--- src/rtl/can_bit_timing.sv ---
// can_bit_timing
//   Bit-timing and sampling front end for the CAN receive path. Synchronises
//   the raw bus level, divides the system clock into time quanta, hard-syncs
//   on start of frame and resynchronises on later recessive-to-dominant edges.
//
// Ports
//   clock       system clock
//   reset       asynchronous, active-high reset
//   enable      1 = timing active; 0 = counters held at reset values
//   can_rx_pin  raw asynchronous bus level (1 = recessive)
//   R_frame     one-clock pulse at each sample point
//   Can_rx      sampled bit, updated in the R_frame cycle
//   bus_idle    IDLE_BITS consecutive recessive samples seen
//   resync_evt  one-clock pulse when a hard sync or resync is applied
module can_bit_timing #(
  parameter int unsigned PRESCALER = 10,
  parameter int unsigned TSEG1     = 13,
  parameter int unsigned TSEG2     = 2,
  parameter int unsigned SJW       = 1,
  parameter int unsigned IDLE_BITS = 11
) (
  input  logic clock,
  input  logic reset,
  input  logic enable,
  input  logic can_rx_pin,
  output logic R_frame,
  output logic Can_rx,
  output logic bus_idle,
  output logic resync_evt
);

  localparam int unsigned NBT = 1 + TSEG1 + TSEG2;
  localparam int unsigned PW  = (PRESCALER > 1) ? $clog2(PRESCALER) : 1;
  localparam int unsigned TW  = $clog2(NBT + SJW);
  localparam int unsigned EW  = $clog2(SJW + 1);
  localparam int unsigned IW  = $clog2(IDLE_BITS + 1);

  localparam logic [PW-1:0] PRESC_LAST = PW'(PRESCALER - 1);
  localparam logic [TW-1:0] TSEG1_TQ   = TW'(TSEG1);
  localparam logic [TW-1:0] LAST_TQ    = TW'(NBT - 1);
  localparam logic [TW-1:0] SJW_TQ     = TW'(SJW);
  localparam logic [TW:0]   NBT_W      = (TW + 1)'(NBT);
  localparam logic [EW-1:0] SJW_E      = EW'(SJW);
  localparam logic [IW-1:0] IDLE_MAX   = IW'(IDLE_BITS);

  typedef enum logic [2:0] {
    EDGE_NONE,
    EDGE_HARD,
    EDGE_SYNC_SEG,
    EDGE_POS,
    EDGE_NEG_RESTART,
    EDGE_NEG_SHORTEN
  } edge_t;

  logic          sync1, sync2, sync3;
  logic [PW-1:0] presc, presc_n;
  logic [TW-1:0] tq, tq_n;
  logic [EW-1:0] ext, ext_n;
  logic          edge_done, edge_done_n;
  logic [IW-1:0] idle_cnt, idle_cnt_n;
  logic          can_rx_n, bus_idle_n;

  edge_t         edge_kind;
  logic          fall, tick, sample, bit_end;
  logic [TW-1:0] ext_tq, sample_tq, end_tq, pos;

  always_ff @(posedge clock or posedge reset) begin
    if (reset) begin
      sync1 <= 1'b1;
      sync2 <= 1'b1;
      sync3 <= 1'b1;
    end else begin
      sync1 <= can_rx_pin;
      sync2 <= sync1;
      sync3 <= sync2;
    end
  end

  always_comb begin
    fall      = sync3 & ~sync2;
    ext_tq    = TW'(ext);
    sample_tq = TSEG1_TQ + ext_tq;
    end_tq    = LAST_TQ + ext_tq;
    tick      = enable && (presc == PRESC_LAST);
    sample    = tick && (tq == sample_tq);
    bit_end   = tick && (tq == end_tq);

    // Edges coinciding with a tq tick are classified at the post-tick
    // position: an edge on the sample tick lands past the sample point
    // (negative error) and an edge on the bit-end tick lands in SYNC_SEG.
    if (bit_end)   pos = '0;
    else if (tick) pos = tq + TW'(1);
    else           pos = tq;

    edge_kind = EDGE_NONE;
    if (enable && fall) begin
      if (bus_idle) begin
        edge_kind = EDGE_HARD;
      end else if (!edge_done && Can_rx) begin
        if (pos == '0)
          edge_kind = EDGE_SYNC_SEG;
        else if (pos <= sample_tq)
          edge_kind = EDGE_POS;
        else if (({1'b0, pos} + {1'b0, SJW_TQ}) >= (NBT_W + {1'b0, ext_tq}))
          edge_kind = EDGE_NEG_RESTART;
        else
          edge_kind = EDGE_NEG_SHORTEN;
      end
    end

    presc_n     = tick ? '0 : presc + PW'(1);
    tq_n        = tq;
    ext_n       = ext;
    edge_done_n = edge_done;
    if (tick) begin
      if (bit_end) begin
        tq_n        = '0;
        ext_n       = '0;
        edge_done_n = 1'b0;
      end else begin
        tq_n = tq + TW'(1);
      end
    end

    case (edge_kind)
      EDGE_HARD, EDGE_NEG_RESTART: begin
        presc_n     = '0;
        tq_n        = '0;
        ext_n       = '0;
        edge_done_n = 1'b1;
      end
      EDGE_SYNC_SEG: edge_done_n = 1'b1;
      EDGE_POS: begin
        ext_n       = (pos < SJW_TQ) ? pos[EW-1:0] : SJW_E;
        edge_done_n = 1'b1;
      end
      EDGE_NEG_SHORTEN: begin
        tq_n        = pos + SJW_TQ;
        edge_done_n = 1'b1;
      end
      default: ;
    endcase

    can_rx_n   = sample ? sync2 : Can_rx;
    idle_cnt_n = idle_cnt;
    bus_idle_n = bus_idle;
    if (sample) begin
      if (sync2) begin
        if (idle_cnt != IDLE_MAX) idle_cnt_n = idle_cnt + IW'(1);
        if (idle_cnt_n == IDLE_MAX) bus_idle_n = 1'b1;
      end else begin
        idle_cnt_n = '0;
        bus_idle_n = 1'b0;
      end
    end
    if (edge_kind == EDGE_HARD) bus_idle_n = 1'b0;

    if (!enable) begin
      presc_n     = '0;
      tq_n        = '0;
      ext_n       = '0;
      edge_done_n = 1'b0;
      idle_cnt_n  = '0;
      bus_idle_n  = 1'b1;
    end

    R_frame    = sample;
    resync_evt = (edge_kind == EDGE_HARD) || (edge_kind == EDGE_POS) ||
                 (edge_kind == EDGE_NEG_RESTART) || (edge_kind == EDGE_NEG_SHORTEN);
  end

  always_ff @(posedge clock or posedge reset) begin
    if (reset) begin
      presc     <= '0;
      tq        <= '0;
      ext       <= '0;
      edge_done <= 1'b0;
      idle_cnt  <= '0;
      Can_rx    <= 1'b1;
      bus_idle  <= 1'b1;
    end else begin
      presc     <= presc_n;
      tq        <= tq_n;
      ext       <= ext_n;
      edge_done <= edge_done_n;
      idle_cnt  <= idle_cnt_n;
      Can_rx    <= can_rx_n;
      bus_idle  <= bus_idle_n;
    end
  end

endmodule

--- config.mk ---
export PLATFORM = asap7
export DESIGN_NAME = can_bit_timing
export DESIGN_NICKNAME = d
export VERILOG_FILES = /design/src/rtl/can_bit_timing.sv
export SDC_FILE = /design/constraint.sdc
export NUM_CORES = 1
export LEC_CHECK = 0
export ABC_AREA = 1
export BUFFER_PORTS_ARGS = -buffer_cell BUFx2_ASAP7_75t_R
export CORE_MARGIN = 1
export CORE_UTILIZATION = 55
export CORNER = WC
export CTS_CLUSTER_DIAMETER = 50
export CTS_CLUSTER_SIZE = 12
export DETAILED_ROUTE_END_ITERATION = 6
export PLACE_DENSITY = 0.77
export SYNTH_ARGS = -nofsm -noshare
export SYNTH_HDL_FRONTEND = slang
export SYNTH_SLANG_ARGS = --single-unit
--- constraint.sdc ---
# times in ps, capacitances in fF
create_clock -name clock -period 510 [get_ports clock]
set_input_delay 76.5 -clock clock [delete_from_list [all_inputs] [get_ports clock]]
set_output_delay 76.5 -clock clock [all_outputs]
set_load 2 [all_outputs]
==> run summary, run 1 <==
Worst Path Max Fanout -> 5
Top reg by flops -> tq
critical path type -> reg2out
P per Cell Area -> 1750 nW/um^2
DR vias -> 1,932
die width -> 8.72 um
Lkg Pwr -> 0.407 uW
VDD IR max -> 0.732 mV
Antenna Nets Post-Route -> 0
Filler cells -> 237
Synth Warn # -> 1
Hold WS -> 19.0 ps
Fin. Hold Viols -> 0
gr ovfl total -> 0
post-detailed-routing wire length -> 477 um
violated checks -> negative setup slack
largest net degree at the start of global routing -> 13
Worst Tran Pin Value -> 179 ps
startpoint of the worst hold path -> can_rx_pin
hpwl dp -> 403 um
clk_skew -> 8.22 ps
CTS tree -> built
Longest Clk Path Bufs -> 2
Top Registers -> tq: 5 flops, idle_cnt: 4 flops, presc: 4 flops
# H-tree levels -> 1
CTS buffer count -> 3
Fmax -> 1480 MHz
final number of setup-violating endpoints -> 14
final period utilization -> 133%
total power -> 57.3 uW
dpl cells -> 332
Final Non-Filler Cells -> 345
post-route setup slack -> -167 ps
Worst R2R End -> tq[4]
clk sinks -> 20
design area -> 32.8 sq um
most frequent cells in the layout -> 63 x BUFx2, 33 x INVx1, 28 x NAND2x1
commonest non-fill, non-tap cell in the layout -> BUFx2
placed cell area -> 31.7 sq um
worst skew pair latency -> 72 ps
ant diodes -> 0
Netlist cell types -> 30
DRC violations left -> 0
hold crit path type -> in2reg
Root Buffer -> BUFx2
RR Startpoint -> presc[0]
GPL Wtd Cong -> 0.567
Relative slew margins -> 43.9%
TNS Setup -> -1409 ps
Mapped Area -> 24.8 sq um
Reg2Reg Depth -> 17
Syn Area/Cell -> 0.120 sq um
global-route wire length before repair -> 802 um
Die ar. -> 76.0 sq um
Detailed Route Iter0 Violations -> 26
core box area -> 43.0 sq um
hold path cells -> 2
WL/cell -> 1.38 um
FF+latch count, synth -> 20
max FFs per register -> 5
worst reg-to-reg setup slack -> -137 ps
vias in the first global route -> 1,833
RSZ-0062 raised after global routing -> true
fraction of layout cells with a size suffix above 1 -> 36.7%
first-pass iteration count of the detailed router -> 2
vias per cell -> 5.60
gr usage total -> 8.34%
fin nets -> 302
outcome -> complete, but fails checks
Initial Util -> 57.7%
Worst setup EP type -> output pin
area grow syn2layout -> 32.1%
num rows -> 24
Critical Path RT -> 434 ps
maxcap violations -> 0
IO Pins -> 8
post-synthesis sequential area ratio -> 30.6%
startpoint types -> register
PortBufs -> 7
Hold Path End -> sync1
Post-Syn Instances -> 206
Die Span Y -> 8.72 um
CTS clk-pin slew, worst paths -> 61 ps
fin crit period -> 677 ps
Pins Over Slew Limit -> 0
CP arrival -> 600 ps
what timing repair did:
item,in CTS,in global routing
endpoints found under the setup margin,17,17
setup buffers,6,2
hold buffers,1,0
pin swaps,14,3
resized for setup,6,0
endpoints found under the hold margin,1,0
layer usage:
metal	global-route usage (%)	routed length (um)	vias up
M2	17.9	169	1019
M4	1.61	41	11
M6	0	0	0
M1	-	-	808
M3	18.4	255	94
M5	2.19	10	0
M7	0	0	-
cell type report:
cell class / instances / area (sq um) / share of cell area [%]
Tap cell: 48 / 1.40 / 4.27
Inverter: 38 / 1.78 / 5.42
Clock inverter: 1 / 0.0729 / 0.222
Sequential cell: 20 / 7.58 / 23.1
Clock buffer: 3 / 0.219 / 0.667
Tie cell: 20 / 0.875 / 2.67
Multi-Input combinational cell: 143 / 15.3 / 46.6
Timing Repair Buffer: 72 / 5.60 / 17.1
logic make-up (layout without fill, tap and decap cells):
family / Yosys count / count (layout) / synth area share (%)
simple gates: 90 / 90 / 35.5
compound gates: 46 / 46 / 20.6
buf+inv: 42 / 114 / 8.52
flops: 20 / 20 / 30.6
xor+xnor: 7 / 7 / 4.58
other cells: 1 / 20 / 0.176
critical path: stages (launching register included):
cell and delay, ps:
DFFASRHQNx1 126, NOR2x1 40, NAND2x2 31, BUFx3 35
OAI21x1 23, OAI21x1 26, NOR2x1 33, NAND2x1 25
INVx1 24, NOR2x1 19, OAI21x1 32, NAND2x2 19
AO21x2 43, NAND2x1 17, BUFx3 31
per-stage QoR:
step | util [%] | setup WS, ps
floorplan | - | -73.3
global route | 76.2 | -188
global placement | 73.6 | -82.6
finish | 76.2 | -167
detailed placement | 73.6 | -95.1
CTS | 75.8 | -165
where the power goes:
group,switching [uW],total (uW),internal [uW]
registers,0.969,24.8,23.8
logic,8.20,14.8,6.26
clock network,12.2,17.7,5.45
cells in the mapped netlist:
library cell	count	area, sq um
OR3x1	1	0.0875
AND3x1	10	0.875
XOR2x2	5	0.802
NAND3x1	4	0.642
AO21x2	1	0.102
INVx2	2	0.117
NOR3x1	1	0.160
OAI21x1	19	2.22
NAND2x1	31	2.71
BUFx4f	1	0.117
NOR2x1	26	2.27
AOI21x1	13	1.52
AND2x2	4	0.350
OR4x1	1	0.102
NAND2x2	7	1.02
OAI22x1	1	0.146
DFFASRHQNx1	20	7.58
BUFx3	1	0.0875
INVx1	34	1.49
XOR2x1	1	0.175
TIEHIx1	1	0.0437
XNOR2x2	1	0.160
OA21x2	2	0.204
BUFx2	2	0.146
NOR2x2	2	0.292
INVx3	1	0.0729
INVx4	1	0.0875
AND4x1	3	0.306
OA211x2	2	0.233
AO21x1	8	0.700
how the worst max path moves through the flow:
stage,from,endpoint,slack [ps]
3_5_place_dp,presc[0],tq[4],-95
4_1_cts,presc[0],resync_evt,-165
2_1_floorplan,presc[0],resync_evt,-73
6_report,presc[0],resync_evt,-167
3_3_place_gp,presc[0],tq[4],-83
5_1_grt,presc[1],resync_evt,-188
No activity file was read; power rests on OpenSTA's default activity.
==> run 2, diff against run 1 <==
PLACE_DENSITY = default   (was 0.77)
PLACE_DENSITY_LB_ADDON = 0.05   (was default)
TNS_END_PERCENT = 100   (was default)
==> run 2 against run 1 <==
The run still ends with negative setup slack unresolved. Fmax up 0.44%. Sequential power about the same. Critical path depth is the same. Clock power down 6%. Clock-buffer cell count unchanged. Via count is 6.1% higher. Utilization grew 1.7 points. Wire length increased by 4.0%. Register-to-register slack improved by 14 ps. Largest power group unchanged. Highest routed layer unchanged.
==> run summary, run 2 (same netlist as run 1, synthesis figures left out) <==
outcome -> complete, but fails checks
violated checks -> negative setup slack
wire length on M3 -> 284 um (+11%)
final period utilization -> 132% (-0.58 points)
Root Buffer -> BUFx2
Filler cells -> 221 (-6.8%)
DRC violations left -> 0 (unchanged)
post-route setup slack -> -164 ps (+2.96 ps)
Relative slew margins -> 31.9% (-12 points)
CP arrival -> 597 ps (-3 ps)
Worst Tran Pin Value -> 218 ps (+38.4 ps)
worst reg-to-reg setup slack -> -123 ps (+14 ps)
max FFs per register -> 5 (unchanged)
# H-tree levels -> 1 (unchanged)
wl on M2 -> 171 um (+1.2%)
Worst setup EP type -> output pin
IO Pins -> 8 (unchanged)
DR vias -> 2,050 (+6.1%)
RR Startpoint -> presc[1]
hold crit path type -> in2reg
Antenna Nets Post-Route -> 0 (unchanged)
Reg2Reg Depth -> 18 (+1)
most frequent cells in the layout -> 66 x BUFx2, 34 x INVx1, 29 x NAND2x1
P per Cell Area -> 1690 nW/um^2 (-3.2%)
clk sinks -> 20 (unchanged)
maxcap violations -> 0 (unchanged)
startpoint types -> register
M4 wire len -> 34 um (-17%)
Critical Path RT -> 434 ps (about the same)
WL/cell -> 1.41 um (+2.2%)
vias per cell -> 5.84 (+4.3%)
TNS Setup -> -1372 ps (+37.1 ps)
GPL Wtd Cong -> 0.578 (+2.0%)
Initial Util -> 57.7% (unchanged)
hpwl dp -> 419 um (+3.9%)
fin nets -> 308 (+2.0%)
beginning of the critical path -> presc[1]
total power -> 56.7 uW (-1.0%)
Pins Over Slew Limit -> 0 (unchanged)
largest net degree at the start of global routing -> 16 (+3)
CP Capture Point -> resync_evt
fraction of layout cells with a size suffix above 1 -> 38.0% (+1.3 points)
Worst R2R End -> edge_done
VDD IR max -> 0.776 mV (+5.9%)
Die ar. -> 76.0 sq um (unchanged)
vias in the first global route -> 1,996 (+8.9%)
Top Registers -> tq: 5 flops, idle_cnt: 4 flops, presc: 4 flops
worst skew pair latency -> 69 ps (-3 ps)
CTS clk-pin slew, worst paths -> 55 ps (-7 ps)
num rows -> 24 (unchanged)
fin crit period -> 674 ps (-2.96 ps)
Fmax -> 1480 MHz (+0.44%)
Detailed Route Iter0 Violations -> 17 (-35%)
gr usage total -> 8.39% (+0.053 points)
commonest non-fill, non-tap cell in the layout -> BUFx2
CTS buffer count -> 3 (unchanged)
first-pass iteration count of the detailed router -> 2 (unchanged)
design area -> 33.5 sq um (+2.2%)
PortBufs -> 7 (unchanged)
critical path type -> reg2out
gr ovfl total -> 0 (unchanged)
die width -> 8.72 um (unchanged)
clk_skew -> 7.01 ps (-1.21 ps)
Lkg Pwr -> 0.424 uW (+4.2%)
Fin. Hold Viols -> 0 (unchanged)
ant diodes -> 0 (unchanged)
Top reg by flops -> tq
Longest Clk Path Bufs -> 2 (unchanged)
final number of setup-violating endpoints -> 13 (-1)
area grow syn2layout -> 35.0%
post-detailed-routing wire length -> 496 um (+4.0%)
CTS tree -> built
RSZ-0062 raised after global routing -> true
core box area -> 43.0 sq um (unchanged)
placed cell area -> 32.0 sq um (+0.83%)
Worst Path Max Fanout -> 5 (unchanged)
Die Span Y -> 8.72 um (unchanged)
global-route wire length before repair -> 844 um (+5.2%)
==> run 2: worst min-delay path by stage <==
stage / from / to / depth (start not counted) / slack (ps)
floorplan: can_rx_pin / sync1 / 0 / 58
global placement: sync1 / sync2 / 1 / 70
detailed placement: sync1 / sync2 / 1 / 70
CTS: can_rx_pin / sync1 / 2 / 24
global route: can_rx_pin / sync1 / 2 / 20
finish: can_rx_pin / sync1 / 2 / 24
==> run 2: area by class of cell <==
| cell class | count | area [sq um] | share of cell area, % |
|---|---|---|---|
| flip-flops and latches | 20 | 7.58 | 22.6 |
| repair buffers | 78 | 6.20 | 18.5 |
| well taps | 48 | 1.40 | 4.18 |
| tie cells | 20 | 0.875 | 2.61 |
| clock inverters | 1 | 0.0729 | 0.218 |
| inverters | 38 | 1.76 | 5.27 |
| clock buffers | 3 | 0.219 | 0.653 |
| multi-input cells | 143 | 15.4 | 46.0 |
==> run 2: what timing repair did <==
action                                  in CTS  in global routing
pin swaps                                   14                  8
hold endpoints to repair                     1                  0
gates resized for setup                     11                  3
endpoints found under the setup margin      15                 17
setup buffers                                7                  6
hold buffers                                 1                  0
==> run 2: through the flow <==
stage	util [%]	cells	worst slack (ps)	hold WS, ps
final	77.8	351	-164	24.2
after global routing	77.8	351	-188	20.3
after global placement	74.3	336	-75.2	69.6
after CTS	77.4	348	-160	23.9
after detailed placement	74.3	336	-90.9	69.6
after floorplan	-	225	-73.3	57.6
==> run 2: where the power goes <==
group / switching (uW) / total (uW) / internal [uW]
clock network: 11.1 / 16.6 / 5.43
registers: 1.04 / 24.8 / 23.8
logic: 8.44 / 15.3 / 6.47
==> run 2: metal layers <==
metal | up-vias | global-route usage, % | share of wire (%)
M6 | 0 | 0 | 0
M2 | 1118 | 17.3 | 34
M4 | 7 | 1.23 | 6.9
M1 | 818 | - | -
M3 | 107 | 20.1 | 57
M7 | - | 0 | 0
M5 | 0 | 1.35 | 1.0
==> run 2: critical path, cell delays in order, from the launching register on <==
cell         delay [ps]
DFFASRHQNx1         124
INVx2                28
NOR2x2               23
NAND2x2              36
NOR2x2               32
NAND2x2              23
AOI21x1              44
NAND2x1              45
INVx1                24
NOR2x1               21
OAI21x1              25
NAND2x2              23
AO21x2               36
NAND2x1              14
BUFx3                31
